$ cat src/rtl/pipeline_hazard_controller.sv
`default_nettype none
// ============================================================================
// pipeline_hazard_controller
//   Stall/flush sequencer for the PC, IF/ID, ID/EX and EX/MEM barriers.
//   Optional stallCycles counter is built when HAZARD_STALL_COUNTER_EN is defined.
//   Revision: 1.0
// ============================================================================
module pipeline_hazard_controller #(
    parameter int MAX_MEM_WAIT = 15
) (
    input  logic       clk,
    input  logic       reset,
    input  logic [4:0] idLHSRegisterIndex,
    input  logic [4:0] idRHSRegisterIndex,
    input  logic       idUsesLHS,
    input  logic       idUsesRHS,
    input  logic       exMemRead,
    input  logic [4:0] exWriteRegisterIndex,
    input  logic       branchTaken,
    input  logic       memBusy,
    output logic       pcWrite,
    output logic       ifIdWrite,
    output logic       idExWrite,
    output logic       exMemWrite,
    output logic       ifIdFlush,
    output logic       idExFlush,
    output logic [1:0] controllerState,
    output logic       memTimeout
`ifdef HAZARD_STALL_COUNTER_EN
    ,
    output logic [31:0] stallCycles
`endif
);

    localparam logic [1:0] ST_RUN        = 2'd0;
    localparam logic [1:0] ST_MEM_WAIT   = 2'd1;
    localparam logic [1:0] ST_LOAD_STALL = 2'd2;
    localparam logic [1:0] ST_FLUSH      = 2'd3;

    localparam logic [7:0] WAIT_LIMIT = 8'(MAX_MEM_WAIT);

    logic [1:0] state;
    logic [1:0] state_next;
    logic [7:0] wait_cnt;
    logic       load_use;
    logic       load_use_armed;

    assign load_use = exMemRead && (exWriteRegisterIndex != 5'd0) &&
                      ((idUsesLHS && (idLHSRegisterIndex == exWriteRegisterIndex)) ||
                       (idUsesRHS && (idRHSRegisterIndex == exWriteRegisterIndex)));

    // One cycle of suppression after a bubble/flush keeps a held load from stalling twice.
    assign load_use_armed = load_use && (state != ST_LOAD_STALL) && (state != ST_FLUSH);

    assign controllerState = state;

    always_ff @(posedge clk or posedge reset) begin
        if (reset) begin
            state <= ST_RUN;
        end else begin
            state <= state_next;
        end
    end

    always_ff @(posedge clk or posedge reset) begin
        if (reset) begin
            wait_cnt   <= 8'd0;
            memTimeout <= 1'b0;
        end else if (memBusy) begin
            if (wait_cnt == WAIT_LIMIT) begin
                memTimeout <= 1'b1;
            end else begin
                wait_cnt <= wait_cnt + 8'd1;
            end
        end else begin
            wait_cnt <= 8'd0;
        end
    end

    always_comb begin
        state_next = ST_RUN;
        if (memBusy) begin
            state_next = ST_MEM_WAIT;
        end else if (branchTaken) begin
            state_next = ST_FLUSH;
        end else if (load_use_armed) begin
            state_next = ST_LOAD_STALL;
        end
    end

    always_comb begin
        pcWrite    = 1'b1;
        ifIdWrite  = 1'b1;
        idExWrite  = 1'b1;
        exMemWrite = 1'b1;
        ifIdFlush  = 1'b0;
        idExFlush  = 1'b0;
        if (reset) begin
            pcWrite    = 1'b0;
            ifIdWrite  = 1'b0;
            idExWrite  = 1'b0;
            exMemWrite = 1'b0;
            ifIdFlush  = 1'b1;
            idExFlush  = 1'b1;
        end else if (memBusy) begin
            pcWrite    = 1'b0;
            ifIdWrite  = 1'b0;
            idExWrite  = 1'b0;
            exMemWrite = 1'b0;
        end else if (branchTaken) begin
            ifIdFlush  = 1'b1;
            idExFlush  = 1'b1;
        end else if (load_use_armed) begin
            pcWrite    = 1'b0;
            ifIdWrite  = 1'b0;
            idExFlush  = 1'b1;
        end
    end

`ifdef HAZARD_STALL_COUNTER_EN
    always_ff @(posedge clk or posedge reset) begin
        if (reset) begin
            stallCycles <= 32'd0;
        end else if (!pcWrite) begin
            stallCycles <= stallCycles + 32'd1;
        end
    end
`endif

endmodule
`default_nettype wire

$ cat config.mk
export PLATFORM = ihp-sg13g2
export DESIGN_NAME = pipeline_hazard_controller
export DESIGN_NICKNAME = d
export VERILOG_FILES = /design/src/rtl/pipeline_hazard_controller.sv
export SDC_FILE = /design/constraint.sdc
export NUM_CORES = 1
export LEC_CHECK = 0
export ABC_AREA = 1
export BUFFER_PORTS_ARGS = -buffer_cell sg13g2_buf_4
export CAP_MARGIN = 25
export CORE_AREA = 20 20 83 86
export CTS_BUF_LIST = sg13g2_buf_4 sg13g2_buf_8
export DETAILED_ROUTE_END_ITERATION = 12
export DIE_AREA = 0 0 103 106
export GPL_ROUTABILITY_DRIVEN = 0
export HOLD_SLACK_MARGIN = 0.03
export PLACE_DENSITY = 0.58
export SLEW_MARGIN = 20
export SYNTH_ARGS = -nofsm -noshare
export SYNTH_HDL_FRONTEND = slang
export SYNTH_SLANG_ARGS = --single-unit
$ cat constraint.sdc
create_clock -name clk -period 1.15 [get_ports clk]
set_input_delay 0.0575 -clock clk [delete_from_list [all_inputs] [get_ports clk]]
set_output_delay 0.0575 -clock clk [all_outputs]
set_load 0.01 [all_outputs]
# Word level (Yosys, flattened, before mapping)
# Index checks and enable logic that the tools add are counted.
# Widths: inputs -> output; s select.
[word_totals]
regBits = 11
in_bits = 22
elab_cells = 37
output_inout_bits = 9
[classes]
mux = 18
n_eq_ne = 6
n_reduce_logical = 9
addsub = 1
[op_table]
columns = ["operator", "count"]
rows = [
  ["$mux 8", 2],
  ["$mux 1", 13],
  ["$eq 5x5->1", 2],
  ["$add 8x1->8 const B", 1],
  ["$eq 8x4->1 const B", 1],
  ["$logic_and 1x1->1", 6],
  ["$mux 2", 3],
  ["$ne 2x2->1 const B", 3],
  ["$reduce_bool 5->1", 1],
  ["$reduce_and 2->1", 1],
  ["$logic_or 1x1->1", 1],
]

# Logic depth before layout (Yosys ltp)
# Gate-level depths: netlist of run 1.
[depth]
depth_word = 10
ltp_mapped = 8
depth_no_buf = 8

# Least setup slack after synthesis of run 1
# Ideal clock, no wire load.
[synth_timing]
kind = "register -> register"
startpoint = "reg wait_cnt[0]"
endpoint = "reg wait_cnt[5]"
setup_ns = 0.122
setup_slack_ns = 0.279
required_time_ns = 1.028
stages_incl_launch_ff = 6
path_buffers = 0
arrival_ns = 0.749
synth_period_minus_slack_ns = 0.871
path_cell_list = "dfrbpq_1 > nand3_1 > nor2_2 > nand4_1 > nand2_1 > nor3_1"
[synth_via]
elab_chain_len = 3
word_cells_on_any_way = 5
classes_between = "add/sub: 1; eq/ne: 2; mux: 2"
[synth_rtl]
columns = ["element", "line", "source"]
rows = [
  ["from (decl)", "44", "logic [7:0] wait_cnt;"],
  ["from (signal assigned)", "73", "wait_cnt <= wait_cnt + 8'd1;"],
  ["$add 8x1->8", "73", ""],
  ["$mux 8", "70", "if (wait_cnt == WAIT_LIMIT) begin"],
  ["$mux 8", "69", "end else if (memBusy) begin"],
]
# Parallel ways exist; a longest one is shown, timed or not. The select of a mux whose other input is x is not followed.
# A chain may end at the register's enable or synchronous reset.

# Final worst setup path of run 1
[layout_timing]
startpoint = "reg wait_cnt[0]"
endpoint = "reg wait_cnt[7]"
# Same word-level chain as after synthesis.

==> impl_metrics.env, run 1 <==
export IMPL_startpoint_type="register"
export IMPL_rsz0062_at_grt="no"
export IMPL_firstDrtPassIters=2
export IMPL_drc=0
export IMPL_wl_um=2690
export IMPL_yosys_area_top_type_share=0.430
export IMPL_grt_pass1_wl_um=4520
export IMPL_synth_cells=100
export IMPL_cts_buffers=3
export IMPL_cp_end_kind="register"
export IMPL_fin_crit_sh=0.837
export IMPL_clock_skew_ns=0.00102
export IMPL_p_leak_nw=136
export IMPL_netlist_cell_type_count=16
export IMPL_fp_dieH_um=106
export IMPL_core_area_um2=3770
export IMPL_final_antenna_net_count=0
export IMPL_portBuffers=30
export IMPL_syn_avg_cell_area_um2=12.5
export IMPL_worst_path_max_fanout=4
export IMPL_place_area_um2=1690
export IMPL_clock_latency_ns=0.17
export IMPL_finalMaxSlewViolations=0
export IMPL_slew_headroom=0.912
export IMPL_total_power_uw=830
export IMPL_clockRootBuffer="buf_4"
export IMPL_worstSetupPathType="reg -> reg"
export IMPL_cts_sinks=11
export IMPL_num_vias=668
export IMPL_htree_num_levels=1
export IMPL_grt_max_degree=9
export IMPL_maxCapViolCount=0
export IMPL_fp_dieArea_um2=10900
export IMPL_hold_buffers=0
export IMPL_vdd_drop_max_mv=3.72
export IMPL_drt_iter0_drc=16
export IMPL_synth_warnings=1
export IMPL_antenna_found_initial=0
export IMPL_synth_seq_area_share=0.430
export IMPL_setup_violations_final=0
export IMPL_dp_hpwl_um=2350
export IMPL_critPathRequiredTime_ns=1.20
export IMPL_n_antenna_cell=0
export IMPL_drv_fanout=0
export IMPL_fin_setup_tns_ns=0
export IMPL_syn_nets=122
export IMPL_multi_input_area_um2=590
export IMPL_final_common_cell="buf_4"
export IMPL_track_usage=0.0381
export IMPL_layout_area_seq_um2=539
export IMPL_overflow=0
export IMPL_n_tap_cell=0
export IMPL_nets=157
export IMPL_syn_area_um2=1250
export IMPL_p_per_area_nw_per_um2=478
export IMPL_grt_pass1_vias=746
export IMPL_status="finished, final reports clean"
export IMPL_area_growth_pct=38.7
export IMPL_cts_tree="built"
export IMPL_ios=31
export IMPL_start_util=0.332
export IMPL_path_clk_slew_ns=0.04
export IMPL_routed_via_density=4.99
export IMPL_layout_common_cells="buf_4, nand2_1, inv_1"
export IMPL_wl_per_cell_um=20.1
export IMPL_final_area_um2=1740
export IMPL_yosysTopAreaCell="dfrbpq_1"
export IMPL_cts_buffer_depth=2
export IMPL_hold_class="in -> reg"
export IMPL_cp_arrival_ns=1.01
export IMPL_final_fill_count=241
export IMPL_tightest_slew_ns=0.221
export IMPL_rows=16
export IMPL_cts_setup_buffers=0
export IMPL_max_freq_mhz=1040
export IMPL_min_period_ns=0.962
export IMPL_synth_area_leaders="dfrbpq_1, nand2_1, inv_1"
export IMPL_hold_viol=0
export IMPL_cts_resized=0
export IMPL_fp_dieW_um=103
export IMPL_yosys_register_bits=11
export IMPL_layout_drive_gt1_share=0.261
[flip-flops by register name, indices dropped and copies added (netlist names)]
name             cells
wait_cnt             8
controllerState      2
memTimeout           1
[kinds of logic (layout without fill, tap and decap cells)]
kind of cell	after synthesis	in the layout	synth area share
AOI/OAI and AO/OA	10	10	0.0725
buffers and inverters	22	56	0.0986
DFF	11	11	0.430
xor gates and xnor gates	6	6	0.0696
and+or+nand+nor	51	51	0.329
[power breakdown]
part / internal [mW] / total, mW / switching [mW]
combinational: 0.0713 / 0.121 / 0.0499
sequential: 0.525 / 0.529 / 0.00400
clock: 0.0985 / 0.180 / 0.0816
total: 0.695 / 0.830 / 0.136
[stage by stage]
| step | utilization | std cells | worst slack [ns] | hold slack, ns |
|---|---|---|---|---|
| after floorplan | - | 100 | 0.279 | 0.145 |
| after global placement | 0.447 | 130 | 0.234 | 0.247 |
| after detailed placement | 0.447 | 130 | 0.196 | 0.243 |
| after CTS | 0.460 | 134 | 0.187 | 0.0616 |
| after global routing | 0.460 | 134 | 0.0947 | 0.0689 |
| final | 0.460 | 134 | 0.188 | 0.0651 |
[critical path, cell delays in order, from the launching register on]
cell      delay [ns]
dfrbpq_1        0.21
nand3_1         0.15
nor2_2          0.11
nand2_1         0.09
nor2_2          0.10
nand2_1         0.08
nand2_1         0.05
a21oi_1         0.06
[cells in the mapped netlist]
| master | number |
|---|---|
| a21oi_1 | 6 |
| nand3_1 | 4 |
| dfrbpq_1 | 11 |
| o21ai_1 | 4 |
| inv_1 | 20 |
| nor2_2 | 2 |
| nand3b_1 | 1 |
| nand2_1 | 25 |
| buf_1 | 2 |
| nor2b_1 | 3 |
| nor2_1 | 8 |
| nor3_1 | 4 |
| nand2b_1 | 3 |
| xnor2_1 | 4 |
| nand4_1 | 1 |
| xor2_1 | 2 |
[worst paths after layout]
path	cells past startpoint	to	slack [ns]	start
worst max-delay path	7	wait_cnt[7]$_DFFE_PP0P_	0.19	wait_cnt[0]$_DFFE_PP0P_
worst min-delay path	3	wait_cnt[6]$_DFFE_PP0P_	0.07	memBusy
worst max register to register	7	wait_cnt[7]$_DFFE_PP0P_	0.19	wait_cnt[0]$_DFFE_PP0P_
worst min register to register	1	memTimeout$_DFFE_PP0P_	0.30	memTimeout$_DFFE_PP0P_
max in group asynchronous	3	wait_cnt[4]$_DFFE_PP0P_	0.69	reset
min in group asynchronous	2	controllerState[1]$_DFF_PP0_	0.17	reset
[layout make-up]
type                            instances  area share
Timing Repair Buffer                   32       0.259
Multi-Input combinational cell         67       0.340
Sequential cell                        11       0.310
Clock buffer                            3      0.0251
Clock inverter                          1     0.00313
Inverter                               20      0.0627
[per-layer routing]
layer | GRT usage | wire length, um
Metal4 | 0 | 10
Metal3 | 0.0629 | 1250
Metal2 | 0.0938 | 1430
Metal5 | 0 | 0
(Power assumes the default switching activity.)
==> inputs of run 2 (changes only) <==
PLACE_DENSITY = 0.6   (was 0.58)
clock period = 0.8 ns   (was 1.15 ns; I/O delays follow)
==> impl_metrics.env, run 2 (synthesis gave the netlist of run 1 again) <==
export IMPL_status="finished with violations"
export IMPL_violations="negative setup slack"
export IMPL_busiest_layer="Metal2"
export IMPL_maxCapViolCount=0
export IMPL_dp_cells=141
export IMPL_final_common_cell="buf_4"
export IMPL_wl_metal4_um=36
export IMPL_drt_metal2_wl_um=1800
export IMPL_max_freq_mhz=1150
export IMPL_clockRootBuffer="buf_4"
export IMPL_cpPeakStageDelay_ns=0.19
export IMPL_dp_slack_ns=-0.0796
export IMPL_layout_area_seq_um2=541
export IMPL_use_metal4=0
export IMPL_slowest_stage="dfrbpq_1"
export IMPL_largest_register_ffs=8
export IMPL_cp_end_kind="register"
export IMPL_p_int_mw=1.01
export IMPL_antenna_found_initial=0
export IMPL_path_clk_slew_ns=0.04
export IMPL_finalWorstSetupSlack_ns=-0.0692
export IMPL_p_leak_nw=128
export IMPL_crit_chain="nand3_1 > nor2_2 > nand4_1 > buf_2 > a21oi_2"
export IMPL_n_tap_cell=0
export IMPL_fin_setup_tns_ns=-0.507
export IMPL_core_area_um2=3770
export IMPL_htree_num_levels=1
export IMPL_min_period_ns=0.869
export IMPL_finalMaxSlewViolations=0
export IMPL_fp_dieW_um=103
export IMPL_drv_fanout=0
export IMPL_p_switching_uw=192
export IMPL_track_usage=0.0407
export IMPL_layout_common_cells="buf_4, inv_1, nand2_1"
export IMPL_wl_um=2840
export IMPL_firstDrtPassIters=4
export IMPL_ios=31
export IMPL_critPathBufInv=1
export IMPL_clock_skew_ns=0.000773
export IMPL_grt_pass1_wl_um=4920
export IMPL_drc=0
export IMPL_cts_buffer_depth=2
export IMPL_grt_use_metal2=0.121
export IMPL_rsz0062_at_grt="yes"
export IMPL_vdd_drop_max_mv=4.81
export IMPL_cts_sinks=11
export IMPL_overflow=0
export IMPL_final_antenna_net_count=0
export IMPL_gr_usage_metal3=0.0523
export IMPL_area_growth_pct=49.6
export IMPL_hold_class="in -> reg"
export IMPL_grt_max_degree=8
export IMPL_regMostFlops="wait_cnt"
export IMPL_hold_buffers=0
export IMPL_dp_hpwl_um=2520
export IMPL_drt_iter0_drc=26
export IMPL_fp_dieH_um=106
export IMPL_hold_viol=0
export IMPL_route_metal3_wl_um=1000
export IMPL_fp_dieArea_um2=10900
export IMPL_setup_violations_final=12
export IMPL_num_vias=682
export IMPL_worst_path_max_fanout=4
export IMPL_clock_latency_ns=0.17
export IMPL_stdcell_count=147
export IMPL_wl_per_cell_um=19.3
export IMPL_final_fill_count=244
export IMPL_n_antenna_cell=0
export IMPL_layout_drive_gt1_share=0.313
export IMPL_critPathRequiredTime_ns=0.85
export IMPL_worstSetupPathType="reg -> reg"
export IMPL_cts_buffers=3
export IMPL_hold_slack_ns=0.0582
export IMPL_fin_crit_sh=1.09
export IMPL_crit_family="simple AND/OR/NAND/NOR gates"
export IMPL_tightest_slew_ns=0.146
export IMPL_p_per_area_nw_per_um2=640
export IMPL_pwr_share_clk=0.208
export IMPL_start_util=0.332
export IMPL_rows=16
export IMPL_seqPwrFrac=0.634
export IMPL_nets=170
export IMPL_cp_arrival_ns=0.92
export IMPL_combPwrFrac=0.158
export IMPL_cts_tree="built"
export IMPL_startpoint_type="register"
export IMPL_multi_input_area_um2=626
export IMPL_routed_via_density=4.64
export IMPL_slew_headroom=0.942
export IMPL_grt_pass1_vias=773
export IMPL_sw_frac_of_total=0.160
export IMPL_portBuffers=30
-- run 2: area by class of cell --
| class | count | share of cell area |
|---|---|---|
| clock inverter | 1 | 0.00291 |
| timing repair buffer | 45 | 0.293 |
| multi-input combinational | 67 | 0.334 |
| clock buffer | 3 | 0.0233 |
| inverter | 20 | 0.0581 |
| sequential | 11 | 0.289 |
-- run 2: final timing paths --
path                                         start                           end  slack (ns)  cells after the start
max in group asynchronous                    reset        memTimeout$_DFFE_PP0P_        0.44                      3
min in group asynchronous                    reset  controllerState[0]$_DFF_PP0_        0.14                      2
hold reg to reg             memTimeout$_DFFE_PP0P_        memTimeout$_DFFE_PP0P_        0.29                      1
hold / removal                             memBusy       wait_cnt[5]$_DFFE_PP0P_        0.06                      3
setup / recovery           wait_cnt[2]$_DFFE_PP0P_       wait_cnt[2]$_DFFE_PP0P_       -0.07                      5
setup reg to reg           wait_cnt[2]$_DFFE_PP0P_       wait_cnt[2]$_DFFE_PP0P_       -0.07                      5
-- run 2: timing repair --
item	4_1_cts	5_1_grt
endpoints found under the setup margin	11	12
resized for setup	7	3
pin swaps	6	4
setup buffers	1	1
-- run 2: through the flow --
step / instance area (um2) / utilization / power (mW)
after floorplan: 1250 / - / 0.839
after global placement: 1770 / 0.469 / 0.951
after detailed placement: 1770 / 0.469 / 0.955
after CTS: 1850 / 0.491 / 1.22
after global routing: 1870 / 0.496 / 1.26
final: 1870 / 0.496 / 1.20
-- run 2: power groups by stage --
stage	Sequential, mW	Clock, mW	Combinational (mW)
CTS	0.759	0.265	0.191
global placement	0.768	0	0.183
floorplan	0.770	0	0.0690
detailed placement	0.768	0	0.187
global route	0.759	0.285	0.212
finish	0.760	0.250	0.189
-- run 2: routing by layer --
metal,part of all wire,vias to the layer above
Metal5,0,-
Metal3,0.35,5
Metal1,-,405
Metal2,0.63,272
Metal4,0.013,0
-- run 2: worst reg2reg max path: cells and delay by family (launching register included) --
kind	cells	stage delay [ns]
flip-flops	1	0.19
AND/OR/NAND/NOR	3	0.36
AO/OA/AOI/OAI	1	0.06
buffers and inverters	1	0.14
